File: src/rtl/clk_source_supervisor_if.sv
// Signal bundle between the clock-source supervisor and its environment.
// The slave side belongs to the supervisor. The master side drives the toggles and the force controls.
interface clk_source_supervisor_if #(
    parameter int NUM_SRC = 2,
    parameter int SEL_W   = 1
);
    logic [NUM_SRC-1:0] src_toggle;
    logic               force_en;
    logic [SEL_W-1:0]   force_sel;
    logic [SEL_W-1:0]   sel_idx;
    logic               online;
    logic [NUM_SRC-1:0] src_valid;
    logic               switching;

    modport master (
        output src_toggle, force_en, force_sel,
        input  sel_idx, online, src_valid, switching
    );

    modport slave (
        input  src_toggle, force_en, force_sel,
        output sel_idx, online, src_valid, switching
    );
endinterface

File: src/rtl/clk_source_supervisor.sv
// Qualifies candidate clock sources by edge rate over fixed windows of the local clock.
// Drives a glitch-safe select index (quiesce, switch, settle) to the downstream clock-mux tree.
module clk_source_supervisor #(
    parameter int NUM_SRC       = 2,
    parameter int SEL_W         = 1,
    parameter int WIN_CYCLES    = 65536,
    parameter int CNT_W         = 16,
    parameter int MIN_EDGES     = 8000,
    parameter int MAX_EDGES     = 12000,
    parameter int GOOD_WINDOWS  = 4,
    parameter int SETTLE_CYCLES = 256
) (
    input logic                    clk,
    input logic                    rst,
    clk_source_supervisor_if.slave bus
);
    localparam int WIN_W       = (WIN_CYCLES > 2) ? $clog2(WIN_CYCLES) : 1;
    localparam int GOOD_W      = $clog2(GOOD_WINDOWS + 1);
    localparam int PH_W        = (SETTLE_CYCLES > 2) ? $clog2(SETTLE_CYCLES) : 1;
    localparam int VALID_EXT_W = 1 << SEL_W;

    localparam logic [WIN_W-1:0]  WIN_LAST    = WIN_W'(WIN_CYCLES - 1);
    localparam logic [CNT_W-1:0]  CNT_MAX     = {CNT_W{1'b1}};
    localparam logic [CNT_W-1:0]  MIN_C       = CNT_W'(MIN_EDGES);
    localparam logic [CNT_W-1:0]  MAX_C       = CNT_W'(MAX_EDGES);
    localparam logic [GOOD_W-1:0] GOOD_C      = GOOD_W'(GOOD_WINDOWS);
    localparam logic [PH_W-1:0]   SETTLE_LAST = PH_W'(SETTLE_CYCLES - 1);

    typedef enum logic [1:0] {STABLE, QUIESCE, SETTLE} state_t;

    logic [NUM_SRC-1:0] src_in, sync1, sync2, sync3, edge_seen;
    logic [NUM_SRC-1:0] valid_q, win_good;
    logic [CNT_W-1:0]   edge_cnt [NUM_SRC];
    logic [CNT_W-1:0]   cnt_next [NUM_SRC];
    logic [GOOD_W-1:0]  good_cnt [NUM_SRC];
    logic [GOOD_W-1:0]  good_inc [NUM_SRC];
    logic [WIN_W-1:0]   win_cnt;
    logic               win_end;

    logic [VALID_EXT_W-1:0] valid_ext;
    logic [SEL_W-1:0]       target, sel_q;
    logic                   online_q, load_sel;
    state_t                 state, state_next;
    logic [PH_W-1:0]        phase, phase_next;
    logic                   unused_src0;

    // Lane 0 is the local fallback: its toggle is never measured.
    assign src_in      = {bus.src_toggle[NUM_SRC-1:1], 1'b0};
    assign unused_src0 = bus.src_toggle[0];
    assign edge_seen   = sync2 ^ sync3;
    assign win_end     = (win_cnt == WIN_LAST);

    // NOTE: every variable gets a default first so no path leaves it unassigned (no latch).
    always_comb begin
        for (int i = 0; i < NUM_SRC; i++) begin
            cnt_next[i] = edge_cnt[i];
            if (edge_seen[i] && edge_cnt[i] != CNT_MAX)
                cnt_next[i] = edge_cnt[i] + 1'b1;
            win_good[i] = (cnt_next[i] >= MIN_C) && (cnt_next[i] <= MAX_C);
            good_inc[i] = (good_cnt[i] == GOOD_C) ? GOOD_C : good_cnt[i] + 1'b1;
        end
    end

    // NOTE: sequential state uses non-blocking assignments so every flop samples pre-edge values.
    always_ff @(posedge clk or posedge rst) begin
        if (rst) begin
            sync1   <= '0;
            sync2   <= '0;
            sync3   <= '0;
            win_cnt <= '0;
            valid_q <= NUM_SRC'(1);
            for (int i = 0; i < NUM_SRC; i++) begin
                edge_cnt[i] <= '0;
                good_cnt[i] <= '0;
            end
        end else begin
            sync1   <= src_in;
            sync2   <= sync1;
            sync3   <= sync2;
            win_cnt <= win_end ? '0 : win_cnt + 1'b1;
            for (int i = 0; i < NUM_SRC; i++) begin
                edge_cnt[i] <= win_end ? '0 : cnt_next[i];
                if (win_end && i != 0) begin
                    good_cnt[i] <= win_good[i] ? good_inc[i] : '0;
                    valid_q[i]  <= win_good[i] && (good_inc[i] == GOOD_C);
                end
            end
        end
    end

    // Zero padding makes out-of-range force indices read as unqualified, so they fall back to 0.
    assign valid_ext = VALID_EXT_W'(valid_q);

    always_comb begin
        target = '0;
        if (bus.force_en) begin
            if (valid_ext[bus.force_sel])
                target = bus.force_sel;
        end else begin
            for (int i = 1; i < NUM_SRC; i++)
                if (valid_q[i]) target = SEL_W'(i);
        end
    end

    always_ff @(posedge clk or posedge rst) begin
        if (rst) begin
            state    <= STABLE;
            phase    <= '0;
            sel_q    <= '0;
            online_q <= 1'b0;
        end else begin
            state <= state_next;
            phase <= phase_next;
            if (load_sel) begin
                sel_q    <= target;
                online_q <= (target != '0);
            end
        end
    end

    always_comb begin
        state_next = state;
        phase_next = '0;
        load_sel   = 1'b0;
        case (state)
            STABLE:  if (target != sel_q) state_next = QUIESCE;
            QUIESCE: begin
                if (phase == PH_W'(1)) begin
                    load_sel   = 1'b1;
                    state_next = SETTLE;
                end else begin
                    phase_next = phase + 1'b1;
                end
            end
            SETTLE: begin
                if (phase == SETTLE_LAST) state_next = STABLE;
                else                      phase_next = phase + 1'b1;
            end
            default: state_next = STABLE;
        endcase
    end

    assign bus.sel_idx   = sel_q;
    assign bus.online    = online_q;
    assign bus.src_valid = valid_q;
    assign bus.switching = (state != STABLE);
endmodule

File: src/flat_wrapper.sv
// flat-port wrapper written by rule: the top's interface ports become plain ports
module clk_source_supervisor_flat 
#(
    parameter int NUM_SRC       = 2,
    parameter int SEL_W         = 1,
    parameter int WIN_CYCLES    = 65536,
    parameter int CNT_W         = 16,
    parameter int MIN_EDGES     = 8000,
    parameter int MAX_EDGES     = 12000,
    parameter int GOOD_WINDOWS  = 4,
    parameter int SETTLE_CYCLES = 256
)
  (clk, rst, bus_src_toggle, bus_force_en, bus_force_sel, bus_sel_idx, bus_online, bus_src_valid, bus_switching);
  clk_source_supervisor_if #(.NUM_SRC(NUM_SRC), .SEL_W(SEL_W)) bus_i ();
  input logic clk;
  input logic rst;
  input wire logic [$bits(bus_i.src_toggle)-1:0] bus_src_toggle;
  input wire logic [$bits(bus_i.force_en)-1:0] bus_force_en;
  input wire logic [$bits(bus_i.force_sel)-1:0] bus_force_sel;
  output wire logic [$bits(bus_i.sel_idx)-1:0] bus_sel_idx;
  output wire logic [$bits(bus_i.online)-1:0] bus_online;
  output wire logic [$bits(bus_i.src_valid)-1:0] bus_src_valid;
  output wire logic [$bits(bus_i.switching)-1:0] bus_switching;
  assign bus_i.src_toggle = bus_src_toggle;
  assign bus_i.force_en = bus_force_en;
  assign bus_i.force_sel = bus_force_sel;
  assign bus_sel_idx = bus_i.sel_idx;
  assign bus_online = bus_i.online;
  assign bus_src_valid = bus_i.src_valid;
  assign bus_switching = bus_i.switching;
  clk_source_supervisor #(.NUM_SRC(NUM_SRC), .SEL_W(SEL_W), .WIN_CYCLES(WIN_CYCLES), .CNT_W(CNT_W), .MIN_EDGES(MIN_EDGES), .MAX_EDGES(MAX_EDGES), .GOOD_WINDOWS(GOOD_WINDOWS), .SETTLE_CYCLES(SETTLE_CYCLES)) u_core (.clk(clk), .rst(rst), .bus(bus_i));
endmodule
File: config.mk
export PLATFORM = ihp-sg13g2
export DESIGN_NAME = clk_source_supervisor_flat
export DESIGN_NICKNAME = d
export VERILOG_FILES = /design/src/rtl/clk_source_supervisor_if.sv /design/src/rtl/clk_source_supervisor.sv /design/src/flat_wrapper.sv
export SDC_FILE = /design/constraint.sdc
export NUM_CORES = 1
export LEC_CHECK = 0
export BUFFER_PORTS_ARGS = -buffer_cell sg13g2_buf_2
export CAP_MARGIN = 10
export CORE_MARGIN = 18
export CORE_UTILIZATION = 55
export CTS_CLUSTER_SIZE = 8
export DETAILED_ROUTE_END_ITERATION = 16
export PLACE_DENSITY = 0.75
export SLEW_MARGIN = 20
export SYNTH_ARGS = -nofsm -noshare
export SYNTH_HDL_FRONTEND = slang
export SYNTH_SLANG_ARGS = --single-unit
File: constraint.sdc
create_clock -name clk -period 2.2 [get_ports clk]
set_input_delay 0.22 -clock clk [delete_from_list [all_inputs] [get_ports clk]]
set_output_delay 0.22 -clock clk [all_outputs]
set_load 0.005 [all_outputs]
# Word level (Yosys, flattened, before mapping)
# Index checks and enable logic that the tools add are counted.
# W data, S select, Z words.
[classes]
n_addsub = 4
n_mul = 0
n_div = 0
magnitude_cmp = 3
eq_ne = 12
shift = 0
mux = 19
bitwise = 1
n_reduce_logical = 6
[ops]
columns = ["op", "count"]
rows = [
  ["$mux W16", 3],
  ["$add A16 B1 Y16 const B", 2],
  ["$eq A16 B16 Y1 const B", 1],
  ["$ge A16 B13 Y1 const B", 1],
  ["$le A16 B14 Y1 const B", 1],
  ["$mux W8", 2],
  ["$ne A16 B16 Y1 const B", 1],
  ["$pmux W8 S2", 1],
  ["$add A8 B1 Y8 const B", 1],
  ["$eq A8 B1 Y1 const B", 1],
  ["$eq A8 B8 Y1 const B", 1],
  ["$mux W1", 7],
  ["$eq A3 B3 Y1 const B", 2],
  ["$mux W2", 3],
  ["$mux W3", 2],
  ["$ne A2 B1 Y1 const B", 3],
  ["$pmux W2 S3", 1],
  ["$add A3 B1 Y3 const B", 1],
  ["$logic_and A1 B1 Y1", 3],
  ["$reduce_and A3 Y1", 1],
  ["$eq A2 B1 Y1 const B", 1],
  ["$eq A2 B2 Y1 const B", 1],
  ["$logic_not A2 Y1", 1],
  ["$lt A1 B2 Y1 const B", 1],
  ["3 further kinds", 3],
]
[word_totals]
register_bits = 50
latchBits = 0
ramBits = 0
rom_bits = 0
out_inout_bits = 5
elab_cells = 55
memories = 0

# Depth between registers and ports, before layout
# Gate-level depths: netlist of run 1.
[logic_depth]
depth_word = 7
depth_mapped = 9
mapped_depth_nobuf = 8

# Worst setup path before layout of run 1
# OpenSTA, ideal clock, no wires.
[synth_path]
path_kind = "flip-flop to flip-flop"
from = "register u_core.win_cnt[0]"
to = "register u_core.good_cnt[0] (netlist name)"
arrival_time_ns = 1.552
required_time_ns = 2.073
path_slack_ns = 0.521
path_stages_with_launch = 9
n_path_buf = 0
period_less_slack_ns = 1.679
cell_sequence = "dfrbpq_1 -> nand4_1 -> nor2_2 -> and4_1 -> and4_2 -> and4_2 -> nand3_1 -> or4_1 -> o21ai_1"
[synth_via]
elab_chain_len = 1
[synth_rtl]
columns = ["item", "line_no", "rtl"]
rows = [
  ["start: declaration", "clk_source_supervisor.sv:37", "logic [WIN_W-1:0] win_cnt;"],
  ["start signal: assignment", "clk_source_supervisor.sv:80", "win_cnt <= win_end ? '0 : win_cnt + 1'b1;"],
  ["$eq A16 B16 Y1", "clk_source_supervisor.sv:51", "assign win_end = (win_cnt == WIN_LAST);"],
  ["end signal: indexed assignment", "clk_source_supervisor.sv:84", "good_cnt[i] <= win_good[i] ? good_inc[i] : '0;"],
  ["end: declaration", "clk_source_supervisor.sv:35", "logic [GOOD_W-1:0] good_cnt [NUM_SRC];"],
]
# No other way between the ends.
# A chain may end at the register's enable or synchronous reset.

# Worst setup path after layout of run 1
# Ends and elaborated chain as after synthesis.

==> metrics.md, run 1 <==
| Metric | Value |
|---|---|
| Metal3 routed WL | `roughly 2200 µm` |
| Router iterations before antenna repair | `4` |
| Routed WL | `around 5800 µm` |
| Xor/xnor cell area share of the yosys netlist | `0.1136` |
| Avg WL per Cell | `20.42 µm` |
| Routed via count | `between 1500 and 2000` |
| Status | `finished clean` |
| Register area share after synthesis | `0.5477` |
| Synth cell types | `30` |
| Max frequency | `521.7 MHz` |
| Critical path peak fanout | `6` |
| Number of DRC markers in iteration 0 | `79` |
| WP data required | `around 2.3 ns` |
| Num CTS Buffers | `9` |
| Vias per cell | `~6.1` |
| Max VDD drop | `0.002117 V` |
| Critical path class | `flop to flop` |
| Total Power | `approximately 1.8 mW` |
| Multi-input logic area | `~1900 µm²` |
| Wl on Metal2 | `roughly 3400 µm` |
| Worst-margin pin slew | `approximately 0.32 ns` |
| Metal4 WL post-DR | `121 µm` |
| Yosys Warn Count | `1` |
| Filler Cell Count | `around 410` |
| TAP cells | `0` |
| Final #Nets | `284` |
| Cell leakage power | `210.7 nW` |
| N_diodes | `0` |
| # port buffers | `8` |
| Mux contribution to synthesized area | `0.008114` |
| GRT Overall Usage | `0.05564` |
| Core area | `7804 µm²` |
| Setup Viol. Count Final | `0` |
| Number of global-route vias before repair | `roughly 1800` |
| Deepest clock path buffer count | `2` |
| CP Launch Type | `flop` |
| H-tree depth | `3` |
| Gate Count Post-Synth | `between 200 and 300` |
| Compound-cell area share of the yosys netlist | `0.04867` |
| DRC | `0` |
| Initial antenna violation count | `0` |
| P&R area growth vs syn | `6.004%` |
| Yosys reg bits | `50` |
| Gp weighted congestion | `0.4477` |
| Share of layout cells above drive strength 1 | `0.07447` |
| Chip width | `126.2 µm` |
| CTS Hold Buffers Added | `0` |
| Slew headroom | `0.8731` |
| Clock root buffer | `buf_4` |
| Register area | `2449 µm²` |
| Final max-slew violation count | `0` |
| CTS tree | `done` |
| CTS resizes | `0` |
| Clk pin slew, worst setup/hold paths | `0.05 ns` |
| Net Count, Synth | `260` |
| Die area | `about 16000 µm²` |
| Global-route wire length before repair | `9993 µm` |
| Fin. Hold Viols | `0` |
| Clk Latency, worst-skew pair | `approximately 0.23 ns` |
| Post-Route Skew | `0.004375 ns` |
| Worst path arrival time | `2.01 ns` |
| Mapped Area | `4472 µm²` |
| Area share of and/or/nand/nor cells after synthesis | `0.2560` |
| Die Y | `126.2 µm` |
| Clock Sinks | `50` |
| Sum Neg Setup Slack | `0 ns` |
| Worst setup EP type | `flop` |
| Largest net degree at the start of global routing | `9` |
| Commonest non-fill, non-tap cell in the layout | `dfrbpq_1` |
| Setup Fix Bufs, Post-CTS | `0` |
| DP HPWL | `between 4000 and 5000 µm` |
| Post-DRT Antenna Nets | `0` |
| Overflow after GRT | `0` |
| Fin crit share | `0.8713` |
| Starting Density | `0.5731` |
| RSZ-0062 raised after global routing | `false` |
| Synthesized area per cell | `between 15 and 20 µm²` |
| FP Rows | `23` |
| Max-fanout violation count | `0` |
| Largest family of logic cells by synthesized area | `simple AND/OR/NAND/NOR gates` |
| PwrDens | `around 380 nW/µm²` |
| Fin crit period | `1.917 ns` |
| Max-cap violations | `0` |
| HP Class | `input pin to flop` |
| Ports | `11` |
| Most frequent cells in the layout | `dfrbpq_1, nor2_1, xnor2_1` |
==> cell usage after synthesis, drive strengths merged <==
library cell / n / share of area
xnor2: 23 / 0.075
nor2: 35 / 0.058
or4: 3 / 0.0097
nor3: 11 / 0.024
a22oi: 1 / 0.0024
nand2: 21 / 0.034
nand2b: 8 / 0.016
a21oi: 9 / 0.018
xor2: 12 / 0.039
a221oi: 2 / 0.0065
inv: 14 / 0.017
or2: 4 / 0.0081
dfrbpq: 50 / 0.55
mux2: 2 / 0.0081
nand4: 5 / 0.012
or3: 1 / 0.0028
tiehi: 1 / 0.0016
nor4: 7 / 0.017
and3: 3 / 0.0085
nor2b: 3 / 0.0061
o21ai: 5 / 0.010
and2: 6 / 0.012
nand3: 15 / 0.030
a21o: 4 / 0.011
buf: 4 / 0.0073
and4: 5 / 0.017
==> power by group <==
part	internal, mW	total (mW)	switching (mW)
sequential	1.29	1.35	0.0527
clock	0.159	0.354	0.195
combinational	0.0518	0.120	0.0686
total	1.50	1.82	0.316
==> logic make-up (layout without fill, tap and decap cells) <==
| group | after synthesis | in the layout |
|---|---|---|
| simple gates | 127 | 127 |
| flops | 50 | 50 |
| xor+xnor | 35 | 35 |
| compound gates | 21 | 21 |
| buf+inv | 18 | 46 |
| mux | 2 | 2 |
| other cells | 1 | 1 |
==> final cells by class <==
cell class	count	area share
Sequential cell	50	0.5166
Multi-Input combinational cell	185	0.4022
Timing Repair Buffer	17	0.02909
Clock buffer	9	0.02755
Inverter	14	0.01607
Clock inverter	6	0.006889
Tie cell	1	0.001531
==> stage by stage <==
step | worst slack (ns) | instances | area, µm² | hold WS (ns) | utilization
2_1_floorplan | 0.5207 | 254 | 4473 | 0.1836 | -
3_3_place_gp | 0.3585 | 267 | 4578 | 0.1841 | 0.5866
3_5_place_dp | 0.3082 | 267 | 4578 | 0.1870 | 0.5866
4_1_cts | 0.3004 | 282 | 4741 | 0.06492 | 0.6075
5_1_grt | 0.1325 | 282 | 4741 | 0.04549 | 0.6075
6_report | 0.2831 | 282 | 4741 | 0.07490 | 0.6075
==> worst max-delay path, stage by stage (launching register included) <==
cell      delay, ns
dfrbpq_1       0.23
nand4_1        0.19
nor2_2         0.16
and4_1         0.22
and4_2         0.23
and4_2         0.23
nand3_1        0.23
or4_1          0.26
o21ai_1        0.05
==> registers in the layout, summed over array words and instances, names as in the netlist <==
signal                count
u_core.sync3              1
u_core.win_cnt           16
u_core.sync1              1
u_core.bus.sel_idx        1
u_core.edge_cnt          16
u_core.good_cnt           3
u_core.phase              8
u_core.sync2              1
u_core.bus.src_valid      1
u_core.state              2
==> path summary, 6_finish.rpt <==
kind / from / end / slack (ns) / cells past startpoint
max in group asynchronous: rst / u_core.edge_cnt[14]$_DFF_PP0_ / 1.39 / 4
hold / removal: bus_src_toggle[1] / u_core.sync1[1]$_DFF_PP0_ / 0.07 / 1
hold reg to reg: u_core.sync1[1]$_DFF_PP0_ / u_core.sync2[1]$_DFF_PP0_ / 0.20 / 0
min in group asynchronous: rst / u_core.win_cnt[5]$_DFF_PP0_ / 0.31 / 2
setup reg to reg: u_core.win_cnt[0]$_DFF_PP0_ / u_core.good_cnt[0]$_DFFE_PP0P_ / 0.28 / 8
setup / recovery: u_core.win_cnt[0]$_DFF_PP0_ / u_core.good_cnt[0]$_DFFE_PP0P_ / 0.28 / 8
==> layer usage <==
layer	share of wire	vias to the layer above	GRT usage
Metal1	-	950	-
Metal3	0.39	29	0.07523
Metal5	0	-	0
Metal4	0.021	0	0
Metal2	0.59	752	0.1583
No activity file was read; power rests on OpenSTA's default activity.
==> run 2, diff against run 1 <==
--- a/config.mk
+++ b/config.mk
@@ -7,11 +7,13 @@
 export LEC_CHECK = 0
 export BUFFER_PORTS_ARGS = -buffer_cell sg13g2_buf_2
 export CAP_MARGIN = 10
+export CELL_PAD_IN_SITES_DETAIL_PLACEMENT = 1
+export CELL_PAD_IN_SITES_GLOBAL_PLACEMENT = 2
 export CORE_MARGIN = 18
-export CORE_UTILIZATION = 55
+export CORE_UTILIZATION = 42
 export CTS_CLUSTER_SIZE = 8
 export DETAILED_ROUTE_END_ITERATION = 16
-export PLACE_DENSITY = 0.75
+export PLACE_DENSITY_LB_ADDON = 0.1
 export SLEW_MARGIN = 20
 export SYNTH_ARGS = -nofsm -noshare
 export SYNTH_HDL_FRONTEND = slang
==> metrics.md, run 2 (synthesized netlist as in run 1, its figures left out) <==
| Metric | Value |
|---|---|
| Cell mode on critical path | `and4_2` |
| Slowest cell on crit path | `nand3_1` |
| Num CTS Buffers | `9` |
| Setup Fix Bufs, Post-CTS | `0` |
| PwrDens | `approximately 380 nW/µm²` |
| Critical path buffers and inverters | `0` |
| Post-Route Skew | `about 0.0034 ns` |
| Slew headroom | `0.8552` |
| Fin crit period | `slightly below 2 ns` |
| Critical Path Max Stage Delay | `approximately 0.26 ns` |
| HP Class | `input pin to flop` |
| Final max-slew violation count | `0` |
| Fin worst setup slack | `~0.24 ns` |
| Core area | `10480 µm²` |
| Sw frac | `0.1768` |
| Pint | `around 1.5 mW` |
| Ports | `11` |
| Max VDD drop | `about 0.003 V` |
| # port buffers | `8` |
| Number of DRC markers in iteration 0 | `between 60 and 70` |
| Share of layout cells above drive strength 1 | `0.07343` |
| Global-route wire length before repair | `between 10000 and 15000 µm` |
| Post-DRT Antenna Nets | `0` |
| DRC | `0` |
| Hold path endpoint | `u_core.sync1[1]$_DFF_PP0_` |
| N_diodes | `0` |
| Total Power | `between 1.5 and 2 mW` |
| Clk pin slew, worst setup/hold paths | `around 0.05 ns` |
| Setup Viol. Count Final | `0` |
| Routed WL | `approximately 6400 µm` |
| CTS tree | `done` |
| Worst setup EP type | `flop` |
| WHS Path Cells | `1` |
| Critical path peak fanout | `6` |
| Avg WL per Cell | `about 22 µm` |
| Comb pwr share | `0.066` |
| Number of global-route vias before repair | `1868` |
| Commonest non-fill, non-tap cell in the layout | `dfrbpq_1` |
| TAP cells | `0` |
| Final #Nets | `288` |
| Max frequency | `509.9 MHz` |
| Routed via count | `between 1500 and 2000` |
| Crit path cell chain | `nand4_1 -> nor2_2 -> and4_1 -> and4_2 -> and4_2 -> nand3_1 -> or4_1 -> o21ai_1` |
| WP data required | `2.31 ns` |
| Starting Density | `0.4266` |
| Die area | `19380 µm²` |
| DP HPWL | `about 4800 µm` |
| Max-fanout violation count | `0` |
| Fin crit share | `0.8915` |
| Switching power | `about 0.32 mW` |
| Worst R2R Path Depth | `8` |
| Fin. Hold Viols | `0` |
| Flop pwr share | `0.737` |
| Worst r2r dst | `u_core.good_cnt[0]$_DFFE_PP0P_` |
| Top Registers | `u_core.edge_cnt: 16 flops, u_core.win_cnt: 16 flops, u_core.phase: 8 flops` |
| RSZ-0062 raised after global routing | `false` |
| Dpl ws | `approximately 0.26 ns` |
| P&R area growth vs syn | `6.653%` |
| Status | `finished clean` |
| Chip width | `about 140 µm` |
| Critical path class | `flop to flop` |
| R2R Path Start | `u_core.win_cnt[0]$_DFF_PP0_` |
| Clk network pwr share | `0.197` |
| H-tree depth | `3` |
| Die Y | `roughly 140 µm` |
| GRT Overall Usage | `0.04996` |
| CP Launch Type | `flop` |
| Router iterations before antenna repair | `4` |
| CTS Hold Buffers Added | `0` |
| Sum Neg Setup Slack | `0 ns` |
| FP Rows | `27` |
| Most frequent cells in the layout | `dfrbpq_1, nor2_1, xnor2_1` |
| Final core occ | `0.4550` |
| Clock Sinks | `50` |
| Worst path arrival time | `just over 2 ns` |
| Max-cap violations | `0` |
| Vias per cell | `between 6 and 7` |
| Initial antenna violation count | `0` |
| Top delay family on crit path | `simple AND/OR/NAND/NOR gates` |
| Worst-margin pin slew | `approximately 0.36 ns` |
| CTS resizes | `0` |
| Deepest clock path buffer count | `2` |
| Largest net degree at the start of global routing | `9` |
| Clk Latency, worst-skew pair | `roughly 0.23 ns` |
| Worst reg-to-reg setup slack | `~0.24 ns` |
| Cell leakage power | `352.8 nW` |
| Overflow after GRT | `0` |
| Gp weighted congestion | `approximately 0.44` |
| Hold Startpoint | `bus_src_toggle[1]` |
| Clock root buffer | `buf_4` |
[run 2: per-layer routing]
metal / wire (µm) / track usage / vias to the layer above
Metal1: - / - / 963
Metal5: 0 / 0 / -
Metal2: 3742 / 0.1331 / 816
Metal3: 2644 / 0.07436 / 7
Metal4: 12 / 0 / 0
[run 2: area by class of cell]
class	count	area (µm²)
fill	712	5714
sequential	50	2449
multi-input combinational	185	1907
timing repair buffer	21	166.9
clock buffer	9	130.6
inverter	14	76.20
clock inverter	6	32.66
tie	1	7.258
[run 2: worst max path at each step]
stage,start,endpoint,cells after the start
2_1_floorplan,u_core.win_cnt[0]$_DFF_PP0_,u_core.good_cnt[0]$_DFFE_PP0P_,8
5_1_grt,u_core.edge_cnt[0]$_DFF_PP0_,u_core.good_cnt[1]$_DFFE_PP0P_,8
4_1_cts,u_core.win_cnt[0]$_DFF_PP0_,u_core.good_cnt[0]$_DFFE_PP0P_,8
3_5_place_dp,u_core.win_cnt[0]$_DFF_PP0_,u_core.good_cnt[0]$_DFFE_PP0P_,8
6_report,u_core.win_cnt[0]$_DFF_PP0_,u_core.good_cnt[0]$_DFFE_PP0P_,8
3_3_place_gp,u_core.win_cnt[0]$_DFF_PP0_,u_core.good_cnt[0]$_DFFE_PP0P_,8
[run 2: stage by stage]
stage,std cells,instance area (µm²),hold slack [ns]
CTS,286,4770,0.06228
global route,286,4770,0.03718
detailed placement,271,4607,0.1848
floorplan,254,4473,0.1836
finish,286,4770,0.07539
global placement,271,4607,0.1846
[run 2: power by group through the flow]
stage | logic, mW | clock network (mW) | registers [mW]
after floorplan | 0.0945 | 0 | 1.35
after global placement | 0.120 | 0 | 1.36
after detailed placement | 0.121 | 0 | 1.36
after CTS | 0.123 | 0.376 | 1.35
after global routing | 0.143 | 0.412 | 1.36
final | 0.121 | 0.359 | 1.35
==> run 3, diff against run 2 <==
--- a/config.mk
+++ b/config.mk
@@ -9,7 +9,7 @@
 export CAP_MARGIN = 10
 export CELL_PAD_IN_SITES_DETAIL_PLACEMENT = 1
 export CELL_PAD_IN_SITES_GLOBAL_PLACEMENT = 2
-export CORE_MARGIN = 18
+export CORE_MARGIN = 25
 export CORE_UTILIZATION = 42
 export CTS_CLUSTER_SIZE = 8
 export DETAILED_ROUTE_END_ITERATION = 16
==> metrics.md, run 3 (synthesized netlist as in run 1, its figures left out) <==
| Metric | Value |
|---|---|
| Overflow after GRT | `0` |
| Final max-slew violation count | `0` |
| PwrDens | `~380 nW/µm²` |
| Worst path arrival time | `roughly 2.0 ns` |
| N_diodes | `0` |
| RSZ-0062 raised after global routing | `false` |
| Fin. Hold Viols | `0` |
| Core area | `roughly 10000 µm²` |
| Routed WL | `about 6500 µm` |
| Hold path endpoint | `u_core.sync1[1]$_DFF_PP0_` |
| TAP cells | `0` |
| FP Rows | `26` |
| Hold Startpoint | `bus_src_toggle[1]` |
| Register area | `approximately 2400 µm²` |
| Crit path cell chain | `nand4_1 -> nor2_2 -> and4_1 -> and4_2 -> and4_2 -> nand3_1 -> or4_1 -> o21ai_1` |
| Critical path peak fanout | `6` |
| Multi-input logic area | `1907 µm²` |
| Most frequent cells in the layout | `dfrbpq_1, nor2_1, xnor2_1` |
| Worst R2R Path Depth | `8` |
| CTS resizes | `0` |
| Post-DRT Antenna Nets | `0` |
| Clk pin slew, worst setup/hold paths | `roughly 0.050 ns` |
| Setup Fix Bufs, Post-CTS | `0` |
| Clock root buffer | `buf_4` |
| Critical path class | `flop to flop` |
| Slowest cell on crit path | `or4_1` |
| Cell mode on critical path | `and4_2` |
| Router iterations before antenna repair | `4` |
| Die Y | `153.2 µm` |
| Worst r2r dst | `u_core.good_cnt[0]$_DFFE_PP0P_` |
| Routed via count | `roughly 1700` |
| Chip width | `about 150 µm` |
| CTS Hold Buffers Added | `0` |
| Global-route wire length before repair | `approximately 11000 µm` |
| Filler Cell Count | `687` |
| Max VDD drop | `about 0.005 V` |
| Clock Sinks | `50` |
| Worst setup EP type | `flop` |
| Slew headroom | `0.8790` |
| Commonest non-fill, non-tap cell in the layout | `dfrbpq_1` |
| Clk Latency, worst-skew pair | `0.23 ns` |
| Vias per cell | `between 6 and 7` |
| DP HPWL | `4868 µm` |
| R2R Path Start | `u_core.win_cnt[0]$_DFF_PP0_` |
| Max-fanout violation count | `0` |
| Max-cap violations | `0` |
| Critical Path Max Stage Delay | `between 0.2 and 0.3 ns` |
| # port buffers | `8` |
| Share of layout cells above drive strength 1 | `0.07719` |
| WHS Path Cells | `1` |
| Worst-margin pin slew | `0.3034 ns` |
| Setup Viol. Count Final | `0` |
| HP Class | `input pin to flop` |
| Largest net degree at the start of global routing | `9` |
| Status | `finished clean` |
| Avg WL per Cell | `22.67 µm` |
| Fin crit share | `0.8710` |
| Deepest clock path buffer count | `2` |
| Die area | `around 23000 µm²` |
| Post-Route Skew | `0.005232 ns` |
| CTS tree | `done` |
| Initial antenna violation count | `0` |
| H-tree depth | `3` |
| Num CTS Buffers | `9` |
| Number of DRC markers in iteration 0 | `between 60 and 70` |
| Hold WS | `between 0.07 and 0.08 ns` |
| Top Registers | `u_core.edge_cnt: 16 flops, u_core.win_cnt: 16 flops, u_core.phase: 8 flops` |
| GRT Overall Usage | `0.04016` |
| Sum Neg Setup Slack | `0 ns` |
| Fin crit period | `approximately 1.9 ns` |
| DRC | `0` |
| Number of global-route vias before repair | `1883` |
| Final #Nets | `287` |
| Max frequency | `521.9 MHz` |
| Gp weighted congestion | `between 0.4 and 0.5` |
| WP data required | `2.30 ns` |
| Ports | `11` |
| Worst reg-to-reg setup slack | `0.28 ns` |
| Starting Density | `0.4430` |
| CP Launch Type | `flop` |
| Cell leakage power | `325.8 nW` |
| P&R area growth vs syn | `6.531%` |
## run 3: final cells by class
cell class	instances	share of cell area
clock buffers	9	0.02742
clock inverters	6	0.006855
inverters	14	0.01599
multi-input cells	185	0.4002
flip-flops and latches	50	0.5141
tie cells	1	0.001523
repair buffers	20	0.03389
## run 3: metrics by stage
step | setup slack (ns) | utilization | cells | total power [mW] | instance area, µm²
2_1_floorplan | 0.5207 | - | 254 | 1.444 | 4473
3_3_place_gp | 0.3119 | 0.4558 | 270 | 1.480 | 4601
3_5_place_dp | 0.2678 | 0.4558 | 270 | 1.486 | 4601
4_1_cts | 0.2538 | 0.4720 | 285 | 1.844 | 4765
5_1_grt | 0.1334 | 0.4720 | 285 | 1.901 | 4765
6_report | 0.2837 | 0.4720 | 285 | 1.827 | 4765
## run 3: how the worst max path moves through the flow
stage	from	endpoint	slack (ns)	cells past startpoint
3_5_place_dp	u_core.win_cnt[0]$_DFF_PP0_	u_core.good_cnt[0]$_DFFE_PP0P_	0.27	8
4_1_cts	u_core.win_cnt[0]$_DFF_PP0_	u_core.good_cnt[0]$_DFFE_PP0P_	0.25	8
2_1_floorplan	u_core.win_cnt[0]$_DFF_PP0_	u_core.good_cnt[0]$_DFFE_PP0P_	0.52	8
6_report	u_core.win_cnt[0]$_DFF_PP0_	u_core.good_cnt[0]$_DFFE_PP0P_	0.28	8
3_3_place_gp	u_core.win_cnt[0]$_DFF_PP0_	u_core.good_cnt[0]$_DFFE_PP0P_	0.31	8
5_1_grt	u_core.win_cnt[0]$_DFF_PP0_	u_core.good_cnt[1]$_DFFE_PP0P_	0.13	8
## run 3: worst max-delay path: cells and delay by family, from the launching register on
kind / cells / cell delay, ns
AOI/OAI and AO/OA: 1 / 0.04
DFF: 1 / 0.23
and+or+nand+nor: 7 / 1.51
## run 3: layer usage
metal / wire, µm / GRT usage
Metal5: 0 / 0
Metal4: 50 / 0
Metal3: 2699 / 0.06123
Metal2: 3711 / 0.1043
## run 3: power by group
part | internal (mW) | switching, mW
sequential | 1.29 | 0.0546
clock | 0.159 | 0.199
combinational | 0.0525 | 0.0688
